$ cat config.mk
export PLATFORM = ihp-sg13g2
export DESIGN_NAME = fe_fetch_ctrl
export DESIGN_NICKNAME = d
export VERILOG_FILES = /design/src/rtl/fe_pkg.sv /design/src/rtl/fe_ibuf.sv /design/src/rtl/fe_fetch_ctrl.sv
export SDC_FILE = /design/constraint.sdc
export NUM_CORES = 1
export LEC_CHECK = 0
export BUFFER_PORTS_ARGS = -buffer_cell sg13g2_buf_2
export CAP_MARGIN = 15
export CORE_ASPECT_RATIO = 1.1
export CORE_MARGIN = 22
export CORE_UTILIZATION = 35
export CTS_CLUSTER_SIZE = 5
export DETAILED_ROUTE_END_ITERATION = 7
export PLACE_DENSITY_LB_ADDON = 0.05
export SYNTH_ARGS = -nofsm -noshare
export SYNTH_HDL_FRONTEND = slang
export SYNTH_HIERARCHICAL = 1
export SYNTH_SLANG_ARGS = --single-unit
$ cat constraint.sdc
create_clock -name clk -period 3.4 [get_ports clk]
set_input_delay 0.34 -clock clk [delete_from_list [all_inputs] [get_ports clk]]
set_output_delay 0.34 -clock clk [all_outputs]
set_load 0.01 [all_outputs]
$ cat src/rtl/fe_pkg.sv
// Shared types and helpers for the RV32I fetch front-end.
// The instruction-queue entry is built from FE_XLEN, so the top's XLEN must match it.
package fe_pkg;

  localparam int          FE_XLEN     = 32;
  localparam logic [31:0] FE_RESET_PC = 32'h0040_0000;

  typedef enum logic [2:0] {
    BOOT,
    FETCH,
    WAIT,
    FLUSH,
    HALTED
  } fe_fetch_state_t;

  typedef enum logic [6:0] {
    R_TYPE       = 7'b0110011,
    I_TYPE       = 7'b0010011,
    I_LOAD_TYPE  = 7'b0000011,
    I_JALR_TYPE  = 7'b1100111,
    I_ENV_TYPE   = 7'b1110011,
    S_TYPE       = 7'b0100011,
    B_TYPE       = 7'b1100011,
    U_LUI_TYPE   = 7'b0110111,
    U_AUIPC_TYPE = 7'b0010111,
    J_TYPE       = 7'b1101111
  } RV32I_OPCODE_t;

  typedef struct packed {
    logic [31:0]        instr;
    logic [FE_XLEN-1:0] pc;
  } fe_ibuf_entry_t;

  function automatic logic fe_is_legal_opcode(input logic [6:0] op);
    case (op)
      R_TYPE, I_TYPE, I_LOAD_TYPE, I_JALR_TYPE, I_ENV_TYPE,
      S_TYPE, B_TYPE, U_LUI_TYPE, U_AUIPC_TYPE, J_TYPE: return 1'b1;
      default:                                          return 1'b0;
    endcase
  endfunction

endpackage

$ cat src/rtl/fe_ibuf.sv
// Small synchronous FIFO holding fetched instructions; head is visible combinationally.
// Flush empties the queue in one cycle and overrides any push/pop in the same cycle.
module fe_ibuf #(
  parameter  int DEPTH = 2,
  parameter  int WIDTH = 64,
  localparam int PTR_W = $clog2(DEPTH),
  localparam int CNT_W = PTR_W + 1
) (
  input  logic             clk,
  input  logic             rst_n,
  input  logic             i_push,
  input  logic [WIDTH-1:0] i_push_data,
  input  logic             i_pop,
  input  logic             i_flush,
  output logic [WIDTH-1:0] o_head,
  output logic [CNT_W-1:0] o_count
);

  logic [WIDTH-1:0] r_mem [DEPTH];
  logic [PTR_W-1:0] r_wr_ptr;
  logic [PTR_W-1:0] r_rd_ptr;
  logic [CNT_W-1:0] r_count;
  logic             w_do_pop;
  logic             w_do_push;

  assign w_do_pop  = i_pop && (r_count != '0);
  assign w_do_push = i_push && ((r_count != CNT_W'(DEPTH)) || w_do_pop);

  always_ff @(posedge clk) begin
    if (w_do_push && !i_flush) begin
      r_mem[r_wr_ptr] <= i_push_data;
    end
  end

  // Pointers are PTR_W wide, so they wrap modulo DEPTH on their own.
  always_ff @(posedge clk or negedge rst_n) begin
    if (!rst_n) begin
      r_wr_ptr <= '0;
      r_rd_ptr <= '0;
      r_count  <= '0;
    end else if (i_flush) begin
      r_wr_ptr <= '0;
      r_rd_ptr <= '0;
      r_count  <= '0;
    end else begin
      if (w_do_push) r_wr_ptr <= r_wr_ptr + PTR_W'(1);
      if (w_do_pop)  r_rd_ptr <= r_rd_ptr + PTR_W'(1);
      r_count <= r_count + CNT_W'(w_do_push) - CNT_W'(w_do_pop);
    end
  end

  assign o_head  = r_mem[r_rd_ptr];
  assign o_count = r_count;

endmodule

$ cat src/rtl/fe_fetch_ctrl.sv
// RV32I fetch sequencer: owns the PC, keeps one imem request in flight at most,
// queues responses for decode, and handles redirects and sticky halt requests.
module fe_fetch_ctrl
  import fe_pkg::*;
#(
  parameter int             XLEN       = FE_XLEN,
  parameter logic [XLEN-1:0] RESET_PC  = FE_RESET_PC,
  parameter int             IBUF_DEPTH = 2
) (
  input  logic            clk,
  input  logic            rst_n,
  output logic            imem_req_valid,
  input  logic            imem_req_ready,
  output logic [XLEN-1:0] imem_req_addr,
  input  logic            imem_rsp_valid,
  input  logic [31:0]     imem_rsp_data,
  input  logic            redirect_valid,
  input  logic [XLEN-1:0] redirect_pc,
  input  logic            halt_req,
  output logic            dec_valid,
  input  logic            dec_ready,
  output logic [31:0]     dec_instr,
  output logic [XLEN-1:0] dec_pc,
  output RV32I_OPCODE_t   dec_opcode,
  output logic            dec_illegal,
  output logic            halted
);

  localparam int CNT_W = $clog2(IBUF_DEPTH) + 1;

  fe_fetch_state_t r_state, w_state_next;
  logic [XLEN-1:0] r_pc, w_pc_next;
  logic            r_outstanding, w_outstanding_next;
  logic            r_halt_pending, w_halt_pending_next;

  logic            w_req_valid;
  logic            w_hs;
  logic            w_rsp_take;
  logic            w_halt_now;
  logic            w_push;
  logic            w_flush;
  logic            w_credit_ok;
  logic [CNT_W:0]  w_inflight;
  logic [CNT_W-1:0] w_count;
  logic [XLEN-1:0] w_redirect_target;
  fe_ibuf_entry_t  w_push_entry;
  fe_ibuf_entry_t  w_head_entry;

  // Queue slots already claimed by buffered entries plus the request in flight.
  assign w_inflight        = {1'b0, w_count} + {{CNT_W{1'b0}}, r_outstanding};
  assign w_credit_ok       = w_inflight < (CNT_W + 1)'(IBUF_DEPTH);
  assign w_hs              = w_req_valid && imem_req_ready;
  assign w_rsp_take        = imem_rsp_valid && r_outstanding;
  assign w_halt_now        = r_halt_pending || halt_req;
  assign w_redirect_target = redirect_pc & ~XLEN'(3);

  always_comb begin
    w_state_next        = r_state;
    w_pc_next           = r_pc;
    w_outstanding_next  = r_outstanding;
    w_halt_pending_next = w_halt_now;
    w_req_valid         = 1'b0;
    w_push              = 1'b0;
    w_flush             = 1'b0;

    case (r_state)
      BOOT: w_state_next = FETCH;

      FETCH: begin
        // Only the registered halt gates new requests, so a same-cycle halt
        // lets an in-progress handshake complete.
        w_req_valid = w_credit_ok && !r_halt_pending;
        if (w_hs) begin
          w_pc_next          = r_pc + XLEN'(4);
          w_outstanding_next = 1'b1;
        end
        if (redirect_valid) begin
          w_flush      = 1'b1;
          w_pc_next    = w_redirect_target;
          w_state_next = w_hs ? FLUSH : FETCH;
        end else if (w_hs) begin
          w_state_next = WAIT;
        end else if (w_halt_now) begin
          w_state_next = HALTED;
        end
      end

      WAIT: begin
        if (w_rsp_take) w_outstanding_next = 1'b0;
        if (redirect_valid) begin
          w_flush      = 1'b1;
          w_pc_next    = w_redirect_target;
          w_state_next = w_rsp_take ? FETCH : FLUSH;
        end else if (w_rsp_take) begin
          w_push       = 1'b1;
          w_state_next = w_halt_now ? HALTED : FETCH;
        end
      end

      FLUSH: begin
        if (w_rsp_take) w_outstanding_next = 1'b0;
        if (redirect_valid) begin
          w_flush      = 1'b1;
          w_pc_next    = w_redirect_target;
          w_state_next = w_rsp_take ? FETCH : FLUSH;
        end else if (w_rsp_take) begin
          w_state_next = w_halt_now ? HALTED : FETCH;
        end
      end

      HALTED: w_state_next = HALTED;

      default: w_state_next = BOOT;
    endcase
  end

  always_ff @(posedge clk or negedge rst_n) begin
    if (!rst_n) begin
      r_state        <= BOOT;
      r_pc           <= RESET_PC;
      r_outstanding  <= 1'b0;
      r_halt_pending <= 1'b0;
    end else begin
      r_state        <= w_state_next;
      r_pc           <= w_pc_next;
      r_outstanding  <= w_outstanding_next;
      r_halt_pending <= w_halt_pending_next;
    end
  end

  // In WAIT the PC has already advanced past the outstanding request.
  assign w_push_entry.instr = imem_rsp_data;
  assign w_push_entry.pc    = r_pc - XLEN'(4);

  fe_ibuf #(
    .DEPTH (IBUF_DEPTH),
    .WIDTH ($bits(fe_ibuf_entry_t))
  ) u_ibuf (
    .clk         (clk),
    .rst_n       (rst_n),
    .i_push      (w_push),
    .i_push_data (w_push_entry),
    .i_pop       (dec_valid && dec_ready),
    .i_flush     (w_flush),
    .o_head      (w_head_entry),
    .o_count     (w_count)
  );

  assign imem_req_valid = w_req_valid;
  assign imem_req_addr  = r_pc;
  assign halted         = (r_state == HALTED);

  assign dec_valid   = (w_count != '0);
  assign dec_instr   = dec_valid ? w_head_entry.instr : '0;
  assign dec_pc      = dec_valid ? w_head_entry.pc : '0;
  assign dec_opcode  = RV32I_OPCODE_t'(dec_instr[6:0]);
  assign dec_illegal = dec_valid &&
                       (!fe_is_legal_opcode(dec_instr[6:0]) || (dec_instr[1:0] != 2'b11));

endmodule

==> impl_table.tex, run 1 <==
\begin{tabular}{lr}
\hline
Metric & Value \\
\hline
\multicolumn{2}{l}{\textbf{Die}} \\
Chip Width & around 250 microns \\
\# IOs & roughly 180 \\
Initial cell density of the core & 0.357 \\
Placeable core region & approximately 48,000 sq um \\
Die area & 69,800 sq um \\
Tap cell count & 0 \\
Core Rows & 60 \\
Die extent in y & around 270 microns \\
\multicolumn{2}{l}{\textbf{Route}} \\
Via-to-Cell Ratio & 5.67 \\
Total number of vias & 6,940 \\
Detailed-routing iteration count for the pre-antenna-repair pass & 4 \\
Iter 0 DRT Violations & 247 \\
Avg WL per Cell & between 20 and 30 microns \\
Wire length after detailed routing & 35,600 microns \\
Residual DRC & 0 \\
Antenna Violating Nets Remaining & 0 \\
\multicolumn{2}{l}{\textbf{Power}} \\
Net Switching & about 0.00076 W \\
Power density over the cells & between 200 and 250 nW/um\^{}2 \\
Switch share & 0.156 \\
Proportion of power drawn by combinational gates & 0.029 \\
Worst IR drop on VDD & between 0.004 and 0.005 V \\
Relative contribution of the clock network to total power & 0.421 \\
Sequential fraction of design power & 0.549 \\
Static leakage power & 1800 nW \\
Internal cell power & 0.00412 W \\
\multicolumn{2}{l}{\textbf{Outcome}} \\
Status & finished, violations left \\
Failing checks & max-fanout violations \\
\multicolumn{2}{l}{\textbf{STA}} \\
Time the worst path needs with I/O delays and setup & $\sim$2300 ps \\
Relative slew slack & 0.821 \\
Final-layout setup total negative slack & 0 ps \\
Final-report max-slew violation count & 0 \\
Final critical-path share of the clock period & 0.671 \\
Fmax & 438 MHz \\
Worst hold margin & 160 ps \\
Pins over their fanout limit & 1 \\
Hold violation total from the final report & 0 \\
Final setup violation count & 0 \\
Worst-Margin Slew & 449 ps \\
Setup skew after layout & between 6 and 7 ps \\
Setup repair after global routing missed its margin & no \\
\multicolumn{2}{l}{\textbf{GRT}} \\
Vias in the first global route & 7,679 \\
First-pass GRT wire length & 54,100 microns \\
Largest net degree at the start of global routing & 17 \\
Initial antenna violation count & 0 \\
Total gr overflow & 0 \\
Global router's overall resource usage & 0.0678 \\
\multicolumn{2}{l}{\textbf{Worst setup path}} \\
Reg2reg end & u\_ibuf/r\_mem[1][32]\$\_DFFE\_PP\_ \\
Highest-delay cell along the critical path & sg13g2\_dfrbpq\_1 \\
Slowest Stage Delay on Critical Path & 270 ps \\
Worst R2R Path Depth & 8 \\
Startpoint of the lowest-slack register-to-register path & r\_state[2]\$\_DFFE\_PN0P\_ \\
Critical path buffers and inverters & 6 \\
Chain of cells forming the critical path & or2\_1, buf\_1, buf\_1, buf\_1, buf\_1, buf\_1, and2\_1, buf\_2 \\
Critical path data required time & 3060 ps \\
Dominant delay contributor by cell family on the critical path & buffers and inverters \\
Highest fanout seen on the critical path & 8 \\
Most prevalent standard cell on the critical path & sg13g2\_buf\_1 \\
Class of the most critical setup path & flop to output port \\
Worst reg2reg setup slack & 1400 ps \\
Kind of capture point of the worst setup path & output port \\
Kind of start point of the critical path & flop \\
WP data arrival & 1940 ps \\
\multicolumn{2}{l}{\textbf{Logic synthesis}} \\
Synth Warn \# & 4 \\
Share of the yosys chip area belonging to registers & 0.482 \\
Number of flip-flops and latches in the synthesized netlist & 167 \\
Cell count after synthesis & 864 \\
Cell Area, Synth & approximately 17,000 sq um \\
Commonest register cell after synthesis & sg13g2\_dfrbpq\_1 \\
Average cell area after synthesis & 19.6 sq um \\
Count of distinct cell types in the synthesized netlist & 36 \\
\multicolumn{2}{l}{\textbf{Placed design}} \\
Global placement routability congestion & 0.536 \\
Number of port buffers & 173 \\
DPL Wire Length & 28,200 microns \\
\multicolumn{2}{l}{\textbf{CTS}} \\
Source-to-sink clock delay at the later pin of the worst-skew pair & 370 ps \\
Clock Tree Root & sg13g2\_buf\_8 \\
Cts bufs inserted & between 40 and 50 \\
Clock sink count & 167 \\
Post-CTS clock slew at the launch and capture registers of the worst setup and hold paths & 30 ps \\
Setup bufs post-CTS & 0 \\
CTS Hold Buffers Added & 0 \\
Number of gates resized after cts & 0 \\
CTS tree & done \\
Longest Clk Path Bufs & 3 \\
H-tree levels & 5 \\
\multicolumn{2}{l}{\textbf{Run}} \\
Max cap viols & 0 \\
\multicolumn{2}{l}{\textbf{Final layout}} \\
Antenna cell count & 0 \\
Share of post-route cells with drive strength above 1 & 0.194 \\
Final net count & 1,290 \\
Synthesis-to-layout area growth & 20.4\% \\
Final Util & 0.430 \\
\multicolumn{2}{l}{\textbf{Min path}} \\
Path type of the worst min-delay path & primary input to flop \\
Depth of the worst hold-timing path & 3 \\
Critical hold path startpoint & redirect\_pc[2] \\
Min-Delay Endpoint & imem\_req\_addr[2]\$\_DFFE\_PN0P\_ \\
\hline
\end{tabular}
-- worst reg2reg max path: cells and delay by family (launching register included) --
family / cells / stage delay [ps]
AOI/OAI and AO/OA: 1 / 130
buffers and inverters: 2 / 530
DFF: 1 / 250
muxes: 1 / 220
and+or+nand+nor: 4 / 740
-- cell type report --
| type | count | area [sq um] |
|---|---|---|
| fillers | 2904 | 27100 |
| flip-flops and latches | 167 | 8180 |
| multi-input cells | 587 | 7440 |
| repair buffers | 257 | 2180 |
| clock buffers | 49 | 1500 |
| tie cells | 134 | 973 |
| inverters | 23 | 125 |
| clock inverters | 7 | 38.1 |
-- power groups by stage --
stage | Clock, W | Sequential (W) | Combinational (W)
final | 0.00206 | 0.00268 | 0.000143
after global routing | 0.00220 | 0.00268 | 0.000163
after CTS | 0.00210 | 0.00268 | 0.000144
after detailed placement | 0 | 0.00271 | 0.000143
after global placement | 0 | 0.00271 | 0.000144
after floorplan | 0 | 0.00270 | 0.0000843
-- cells in the final DEF, fill, tap and decap left out, types with 7 or more instances in the layout --
master             n
sg13g2_inv_1      30
sg13g2_mux2_1    193
sg13g2_and3_1      9
sg13g2_nand2b_1   15
sg13g2_buf_16     16
sg13g2_nand3_1    24
sg13g2_and2_1     74
sg13g2_a21o_1     12
sg13g2_and4_1      7
sg13g2_nand4_1    16
sg13g2_tiehi     128
sg13g2_nor4_1      8
sg13g2_buf_8      33
sg13g2_o21ai_1    46
sg13g2_dfrbpq_1  167
sg13g2_a22oi_1    14
sg13g2_buf_1      84
sg13g2_a21oi_1    20
sg13g2_nor3_1     20
sg13g2_nand2_1    36
sg13g2_buf_2     173
sg13g2_nor2_1     33
sg13g2_xnor2_1    19
-- layer usage --
layer   GRT usage  vias up  wire length [microns]
Metal5          0        -                      0
Metal4   0.000807        0                    600
Metal3      0.117       70                  17200
Metal2      0.158     3146                  17800
Metal1          -     3724                      -
-- Yosys cell counts (3+ instances only) --
master | count | area, sq um
sg13g2_mux2_1 | 193 | 3500
sg13g2_dfrbpq_1 | 167 | 8180
sg13g2_and2_1 | 74 | 671
sg13g2_o21ai_1 | 46 | 417
sg13g2_nand2_1 | 36 | 261
sg13g2_buf_1 | 33 | 240
sg13g2_nor2_1 | 33 | 240
sg13g2_nand3_1 | 24 | 218
sg13g2_inv_1 | 23 | 125
sg13g2_buf_2 | 21 | 191
sg13g2_a21oi_1 | 20 | 181
sg13g2_nor3_1 | 20 | 181
sg13g2_xnor2_1 | 19 | 276
sg13g2_buf_8 | 16 | 377
sg13g2_nand4_1 | 16 | 174
sg13g2_nand2b_1 | 15 | 136
sg13g2_a22oi_1 | 14 | 152
sg13g2_a21o_1 | 12 | 152
sg13g2_and3_1 | 9 | 114
sg13g2_buf_4 | 9 | 131
sg13g2_nor4_1 | 8 | 87.1
sg13g2_and4_1 | 7 | 102
sg13g2_a221oi_1 | 6 | 87.1
sg13g2_buf_16 | 6 | 272
sg13g2_nor2b_1 | 6 | 54.4
sg13g2_nor4_2 | 6 | 131
sg13g2_or2_1 | 6 | 54.4
sg13g2_nor3_2 | 5 | 81.6
sg13g2_xor2_1 | 5 | 72.6
sg13g2_or4_1 | 3 | 43.5
-- through the flow --
stage	worst slack, ps	area [sq um]	power [W]	instances
CTS	997	20400	0.00493	1224
global route	829	20400	0.00504	1224
finish	1120	20400	0.00488	1224
global placement	1230	18900	0.00285	1168
detailed placement	1220	18900	0.00285	1168
floorplan	1880	17900	0.00278	996
-- flip-flops by register name (all words and copies together), names as in the netlist --
| register | count |
|---|---|
| u_ibuf/r_mem | 128 |
| u_ibuf/r_rd_ptr | 1 |
| imem_req_addr | 30 |
| u_ibuf/o_count | 2 |
| r_outstanding | 1 |
| r_halt_pending | 1 |
| r_state | 3 |
| u_ibuf/r_wr_ptr | 1 |
-- worst max path at each step --
stage	from	endpoint	slack (ps)	cells past startpoint
finish	u_ibuf/o_count[0]$_DFF_PN0_	dec_pc[28]	1120	8
global route	u_ibuf/o_count[0]$_DFF_PN0_	dec_pc[28]	830	8
CTS	u_ibuf/o_count[0]$_DFF_PN0_	dec_pc[25]	1000	8
detailed placement	redirect_valid	u_ibuf/r_mem[1][53]$_DFFE_PP_	1220	9
global placement	redirect_valid	u_ibuf/r_mem[1][23]$_DFFE_PP_	1230	9
floorplan	u_ibuf/r_rd_ptr$_DFFE_PN0P_	dec_illegal	1880	8
-- cell families after synthesis --
kind of cell	after synthesis	share of synthesized area
simple gates	272	0.153
mux	193	0.206
flops	167	0.482
buf+inv	108	0.0787
compound gates	98	0.0583
xor+xnor	24	0.0205
other cells	2	0.000855
No activity file was read; power rests on OpenSTA's default activity.
==> inputs of run 2 (changes only) <==
==> constraint.sdc (replaced) <==
create_clock -name clk -period 1.9 [get_ports clk]
set_input_delay 0.19 -clock clk [delete_from_list [all_inputs] [get_ports clk]]
set_output_delay 0.19 -clock clk [all_outputs]
set_load 0.01 [all_outputs]
==> run 2 against run 1 <==
Net effect:
- the run still ends with max-fanout violations unresolved
- register-to-register slack got worse by 1200 ps
- clock-buffer cell count is the same
- first-iteration DRC count shrank 11%
- clock skew about the same
- clock power rose by 80%
- utilization up 1.4 points
- wire length up 1.4%
- die area unchanged
- non-clock buffer count is 45 higher
==> impl_table.tex, run 2 (synthesized netlist as in run 1, its figures left out) <==
\begin{tabular}{lr}
\hline
Metric & Value \\
\hline
\multicolumn{2}{l}{\textbf{Final layout}} \\
Fill count & 2,894 \\
Multi-input gate area & 7450 sq um \\
Sequential Area & 8180 sq um \\
Most frequent cells in the layout & sg13g2\_mux2\_1 (193), sg13g2\_buf\_2 (192), sg13g2\_dfrbpq\_1 (166), sg13g2\_tiehi (128), sg13g2\_buf\_1 (77) \\
Antenna cell count & 0 \\
Final net count & about 1,300 \\
Synthesis-to-layout area growth & 24.5\% \\
Number of flip-flops in the largest register & $\sim$130 \\
Share of post-route cells with drive strength above 1 & 0.209 \\
Largest Register & u\_ibuf/r\_mem \\
Count of non-filler cells in the finished layout & 1,269 \\
Final instance area & 21,100 sq um \\
Final Util & 0.444 \\
Most common library cell in the layout ignoring fill and taps & sg13g2\_mux2\_1 \\
\multicolumn{2}{l}{\textbf{Min path}} \\
Critical hold path startpoint & imem\_rsp\_data[13] \\
Min-Delay Endpoint & u\_ibuf/r\_mem[1][45]\$\_DFFE\_PP\_ \\
Depth of the worst hold-timing path & 2 \\
Path type of the worst min-delay path & primary input to flop \\
\multicolumn{2}{l}{\textbf{Worst setup path}} \\
Critical path data required time & around 1700 ps \\
Worst R2R Path Depth & 8 \\
Kind of start point of the critical path & flop \\
Critical path buffers and inverters & 2 \\
Highest-delay cell along the critical path & sg13g2\_dfrbpq\_2 \\
Chain of cells forming the critical path & buf\_1, mux2\_1, a21o\_1, o21ai\_1, nand4\_1, and2\_1, buf\_2 \\
Startpoint of the lowest-slack register-to-register path & r\_state[2]\$\_DFFE\_PN0P\_ \\
Class of the most critical setup path & flop to output port \\
Critical path depth in cells & 7 \\
WP data arrival & 1480 ps \\
Worst reg2reg setup slack & 250 ps \\
Reg2reg end & u\_ibuf/r\_mem[1][32]\$\_DFFE\_PP\_ \\
Highest fanout seen on the critical path & 6 \\
Kind of capture point of the worst setup path & output port \\
Slowest Stage Delay on Critical Path & 250 ps \\
Dominant delay contributor by cell family on the critical path & flip-flops \\
\multicolumn{2}{l}{\textbf{GRT}} \\
First-pass GRT wire length & 54,500 microns \\
Global router's overall resource usage & 0.0682 \\
Initial antenna violation count & 0 \\
Vias in the first global route & $\sim$8,000 \\
Total gr overflow & 0 \\
Largest net degree at the start of global routing & 17 \\
\multicolumn{2}{l}{\textbf{CTS}} \\
Source-to-sink clock delay at the later pin of the worst-skew pair & 370 ps \\
Cts bufs inserted & $\sim$50 \\
CTS tree & done \\
Clock sink count & about 170 \\
Longest Clk Path Bufs & 3 \\
Clock Tree Root & sg13g2\_buf\_8 \\
Post-CTS clock slew at the launch and capture registers of the worst setup and hold paths & 30 ps \\
H-tree levels & 5 \\
\multicolumn{2}{l}{\textbf{STA}} \\
Final-layout setup total negative slack & 0 ps \\
Fmax & 600 MHz \\
Final critical-path share of the clock period & 0.877 \\
Relative slew slack & 0.863 \\
Pins over their fanout limit & 1 \\
Setup repair after global routing missed its margin & no \\
Time the worst path needs with I/O delays and setup & 1670 ps \\
Worst-Margin Slew & 342 ps \\
Final-report max-slew violation count & 0 \\
Setup skew after layout & 6.44 ps \\
Final setup violation count & 0 \\
Hold violation total from the final report & 0 \\
\multicolumn{2}{l}{\textbf{Route}} \\
Iter 0 DRT Violations & 220 \\
Total number of vias & about 7,000 \\
Antenna Violating Nets Remaining & 0 \\
Wire length after detailed routing & between 30,000 and 40,000 microns \\
Avg WL per Cell & 28.4 microns \\
Via-to-Cell Ratio & 5.51 \\
Residual DRC & 0 \\
Detailed-routing iteration count for the pre-antenna-repair pass & 4 \\
\multicolumn{2}{l}{\textbf{Die}} \\
\# IOs & approximately 180 \\
Die area & 69,800 sq um \\
Tap cell count & 0 \\
Initial cell density of the core & 0.357 \\
Placeable core region & 47,600 sq um \\
Chip Width & 254 microns \\
Die extent in y & 275 microns \\
Core Rows & 60 \\
\multicolumn{2}{l}{\textbf{Outcome}} \\
Failing checks & max-fanout violations \\
Status & finished, violations left \\
\multicolumn{2}{l}{\textbf{Placed design}} \\
Placed Instances & about 1,200 \\
Global placement routability congestion & 0.541 \\
Cell area after placement & 19,200 sq um \\
Number of port buffers & 173 \\
DPL Wire Length & approximately 29,000 microns \\
\multicolumn{2}{l}{\textbf{Run}} \\
Max cap viols & 0 \\
\multicolumn{2}{l}{\textbf{Power}} \\
Static leakage power & 1770 nW \\
Power density over the cells & 416 nW/um\^{}2 \\
Worst IR drop on VDD & 0.00364 V \\
Total power draw & a little under 0.009 W \\
\hline
\end{tabular}
## run 2: worst max-delay path by stage
stage,startpoint,end,slack (ps)
3_5_place_dp,r_state[2]$_DFFE_PN0P_,u_ibuf/r_mem[1][1]$_DFFE_PP_,220
3_3_place_gp,redirect_valid,u_ibuf/r_mem[1][36]$_DFFE_PP_,230
2_1_floorplan,imem_req_addr[3]$_DFFE_PN0P_,u_ibuf/r_mem[0][31]$_DFFE_PP_,460
4_1_cts,u_ibuf/o_count[1]$_DFF_PN0_,dec_instr[26],20
5_1_grt,u_ibuf/o_count[1]$_DFF_PN0_,dec_pc[7],20
6_report,u_ibuf/r_rd_ptr$_DFFE_PN0P_,dec_illegal,230
## run 2: repair_timing
item / 4_1_cts / 5_1_grt
setup endpoints to repair: 8 / 14
pin swaps: 0 / 0
hold buffers: 19 / 7
endpoints found under the hold margin: 28 / 10
setup buffers: 0 / 0
resized for setup: 1 / 5
## run 2: report_power, final
part	internal, W	switching [W]
clock network	0.00251	0.00119
logic	0.000130	0.000164
registers	0.00476	0.0000313
total	0.00740	0.00139
## run 2: worst register-to-register path, stage by stage, from the launching register on
cell and delay (ps):
sg13g2_dfrbpq_1 250, sg13g2_nor2_1 170, sg13g2_and2_1 140, sg13g2_and2_1 140
sg13g2_o21ai_1 130, sg13g2_nor3_2 130, sg13g2_buf_2 170, sg13g2_buf_1 210
sg13g2_mux2_1 200
## run 2: area by class of cell
| cell class | instances | area share |
|---|---|---|
| Clock buffer | 49 | 0.0712 |
| Timing Repair Buffer | 302 | 0.135 |
| Multi-Input combinational cell | 587 | 0.352 |
| Sequential cell | 167 | 0.387 |
| Clock inverter | 7 | 0.00180 |
| Tie cell | 134 | 0.0460 |
| Inverter | 23 | 0.00592 |
## run 2: stage by stage
step / worst slack [ps] / hold WS [ps]
2_1_floorplan: 458 / 287
3_3_place_gp: 231 / 308
5_1_grt: 15.6 / 1.38
6_report: 233 / 31.3
4_1_cts: 16.8 / 0.222
3_5_place_dp: 220 / 309
## run 2: routing by layer
layer	part of all wire	vias up	GRT usage	routed length, microns
Metal5	0.00011	-	0	4
Metal4	0.0080	2	0	289
Metal3	0.48	62	0.119	17400
Metal2	0.51	3127	0.157	18400
Metal1	-	3806	-	-
==> inputs of run 3 (changes only) <==
--- a/config.mk
+++ b/config.mk
@@ -7,6 +7,8 @@
 export LEC_CHECK = 0
 export BUFFER_PORTS_ARGS = -buffer_cell sg13g2_buf_2
 export CAP_MARGIN = 15
+export CELL_PAD_IN_SITES_DETAIL_PLACEMENT = 0
+export CELL_PAD_IN_SITES_GLOBAL_PLACEMENT = 2
 export CORE_ASPECT_RATIO = 1.1
 export CORE_MARGIN = 22
 export CORE_UTILIZATION = 35
==> run 3 against run 2 <==
Net effect:
- the flow still finishes with violations (max-fanout violations)
- worst setup slack worse by 52 ps
- final cell count is 0.79% higher
- clock power is 1% lower
- largest power group unchanged
- combinational power hardly changed
- sequential power hardly changed
- power is 0.37% lower
- wire length is 1.5% higher
- critical path depth is 1 lower
- flip-flop and latch count stayed put
- largest cell class unchanged
- final area is 0.66% higher
- clock skew is 3.5 ps higher
- utilization is 0.29 points higher
==> impl_table.tex, run 3 (synthesized netlist as in run 1, its figures left out) <==
\begin{tabular}{lr}
\hline
Metric & Value \\
\hline
\multicolumn{2}{l}{\textbf{Outcome}} \\
Status & finished, violations left \\
Failing checks & max-fanout violations \\
\multicolumn{2}{l}{\textbf{STA}} \\
Relative slew slack & 0.855 \\
Fmax & 582 MHz \\
Final-report max-slew violation count & 0 \\
Final critical-path share of the clock period & 0.905 \\
Setup skew after layout & 9.92 ps \\
Worst hold margin & just over 30 ps \\
Setup repair after global routing missed its margin & no \\
Worst-Margin Slew & between 300 and 400 ps \\
Time the worst path needs with I/O delays and setup & 1720 ps \\
Hold violation total from the final report & 0 \\
Pins over their fanout limit & 1 \\
Final setup violation count & 0 \\
Final-layout setup total negative slack & 0 ps \\
\multicolumn{2}{l}{\textbf{Power}} \\
Sequential fraction of design power & 0.548 \\
Net Switching & 0.00135 W \\
Worst IR drop on VDD & 0.00763 V \\
Static leakage power & 1760 nW \\
Relative contribution of the clock network to total power & 0.418 \\
Power density over the cells & 412 nW/um\^{}2 \\
Internal cell power & about 0.0074 W \\
Switch share & 0.154 \\
Proportion of power drawn by combinational gates & 0.034 \\
Total power draw & 0.00876 W \\
\multicolumn{2}{l}{\textbf{Die}} \\
Tap cell count & 0 \\
Chip Width & 254 microns \\
Core Rows & 60 \\
\# IOs & 178 \\
Die extent in y & 275 microns \\
Placeable core region & 47,600 sq um \\
Initial cell density of the core & 0.357 \\
Die area & 69,800 sq um \\
\multicolumn{2}{l}{\textbf{Final layout}} \\
Sequential Area & between 8000 and 9000 sq um \\
Final instance area & 21,300 sq um \\
Final net count & 1,345 \\
Most frequent cells in the layout & sg13g2\_buf\_2 (194), sg13g2\_mux2\_1 (193), sg13g2\_dfrbpq\_1 (167), sg13g2\_tiehi (128), sg13g2\_buf\_1 (79) \\
Antenna cell count & 0 \\
Synthesis-to-layout area growth & 25.3\% \\
Multi-input gate area & 7440 sq um \\
Final Util & 0.447 \\
Number of flip-flops in the largest register & 128 \\
Share of post-route cells with drive strength above 1 & 0.210 \\
Fill count & about 2,900 \\
Most common library cell in the layout ignoring fill and taps & sg13g2\_buf\_2 \\
Largest Register & u\_ibuf/r\_mem \\
\multicolumn{2}{l}{\textbf{Route}} \\
Metal3 routed WL & roughly 18,000 microns \\
Total number of vias & roughly 7,000 \\
Wire length after detailed routing & 36,600 microns \\
Antenna Violating Nets Remaining & 0 \\
Residual DRC & 0 \\
Uppermost signal routing layer after detailed routing & Metal4 \\
Iter 0 DRT Violations & roughly 220 \\
Metal2 WL & about 19,000 microns \\
Avg WL per Cell & 28.6 microns \\
Via-to-Cell Ratio & 5.45 \\
Detailed-routing iteration count for the pre-antenna-repair pass & 4 \\
Length of routed Metal4 wiring & 75 microns \\
\multicolumn{2}{l}{\textbf{CTS}} \\
H-tree levels & 5 \\
Clock sink count & 167 \\
Cts bufs inserted & approximately 50 \\
Longest Clk Path Bufs & 3 \\
Clock Tree Root & sg13g2\_buf\_8 \\
CTS tree & done \\
Post-CTS clock slew at the launch and capture registers of the worst setup and hold paths & 30 ps \\
Source-to-sink clock delay at the later pin of the worst-skew pair & 370 ps \\
Setup bufs post-CTS & 0 \\
\multicolumn{2}{l}{\textbf{Min path}} \\
Path type of the worst min-delay path & primary input to flop \\
\multicolumn{2}{l}{\textbf{Worst setup path}} \\
Kind of start point of the critical path & flop \\
WP data arrival & about 1500 ps \\
Kind of capture point of the worst setup path & output port \\
Class of the most critical setup path & flop to output port \\
Worst reg2reg setup slack & slightly below 300 ps \\
Highest fanout seen on the critical path & 7 \\
Critical path data required time & 1710 ps \\
\multicolumn{2}{l}{\textbf{Run}} \\
Max cap viols & 0 \\
\multicolumn{2}{l}{\textbf{GRT}} \\
Initial antenna violation count & 0 \\
Largest net degree at the start of global routing & 17 \\
First-pass GRT wire length & 55,600 microns \\
Total gr overflow & 0 \\
Vias in the first global route & about 8,000 \\
Global router's overall resource usage & 0.0698 \\
\multicolumn{2}{l}{\textbf{Placed design}} \\
Number of port buffers & around 170 \\
Global placement routability congestion & 0.538 \\
DPL Wire Length & 29,300 microns \\
Cell area after placement & 19,200 sq um \\
\hline
\end{tabular}
[run 3: changes by cell type in the layout (fill, tap and decap cells not counted), moves of 2 or more]
cell and delta:
sg13g2_buf_2 +2, sg13g2_buf_1 +2, sg13g2_buf_8 +2, sg13g2_dlygate4sd3_1 +3
[run 3: final timing paths]
check                                               from                             to  cells past startpoint
min in group asynchronous                          rst_n  imem_req_addr[31]$_DFFE_PN0P_                      1
min reg2reg                u_ibuf/r_mem[0][33]$_DFFE_PP_  u_ibuf/r_mem[0][33]$_DFFE_PP_                      1
max in group asynchronous                          rst_n   imem_req_addr[5]$_DFFE_PN0P_                      3
max reg2reg                 imem_req_addr[5]$_DFFE_PN0P_  imem_req_addr[22]$_DFFE_PN1P_                      6
max                          u_ibuf/r_rd_ptr$_DFFE_PN0P_                  dec_instr[26]                      6
min                                    imem_rsp_data[17]  u_ibuf/r_mem[0][49]$_DFFE_PP_                      2
[run 3: layout make-up]
class                      count  share of cell area
clock buffer                  49              0.0707
clock inverter                 7             0.00179
inverter                      23             0.00589
multi-input combinational    587               0.350
sequential                   167               0.385
tie                          134              0.0457
timing repair buffer         312               0.141
[run 3: critical path: stages (launching register included)]
cell and delay (ps):
sg13g2_dfrbpq_1 310, sg13g2_buf_2 190, sg13g2_buf_8 110, sg13g2_buf_1 190
sg13g2_mux2_1 210, sg13g2_and2_1 80, sg13g2_buf_2 80
[run 3: power groups by stage]
stage | registers [W] | logic (W) | clock network, W
after floorplan | 0.00483 | 0.000151 | 0
after global placement | 0.00484 | 0.000260 | 0
after detailed placement | 0.00484 | 0.000260 | 0
after CTS | 0.00480 | 0.000296 | 0.00374
after global routing | 0.00480 | 0.000335 | 0.00390
final | 0.00480 | 0.000296 | 0.00366
[run 3: stage by stage]
| stage | setup slack, ps | std cells |
|---|---|---|
| after floorplan | 458 | 996 |
| after global placement | 268 | 1194 |
| after detailed placement | 238 | 1194 |
| after CTS | 41.4 | 1277 |
| after global routing | 12.5 | 1279 |
| final | 181 | 1279 |
[run 3: what timing repair did]
action	in CTS	in global routing
hold buffers	27	2
gates resized for setup	0	5
setup endpoints to repair	0	24
hold endpoints to repair	46	2
[run 3: layer usage]
layer	vias to the layer above	global-route usage
Metal1	3832	-
Metal4	0	0
Metal5	-	0
Metal2	3117	0.161
Metal3	24	0.122
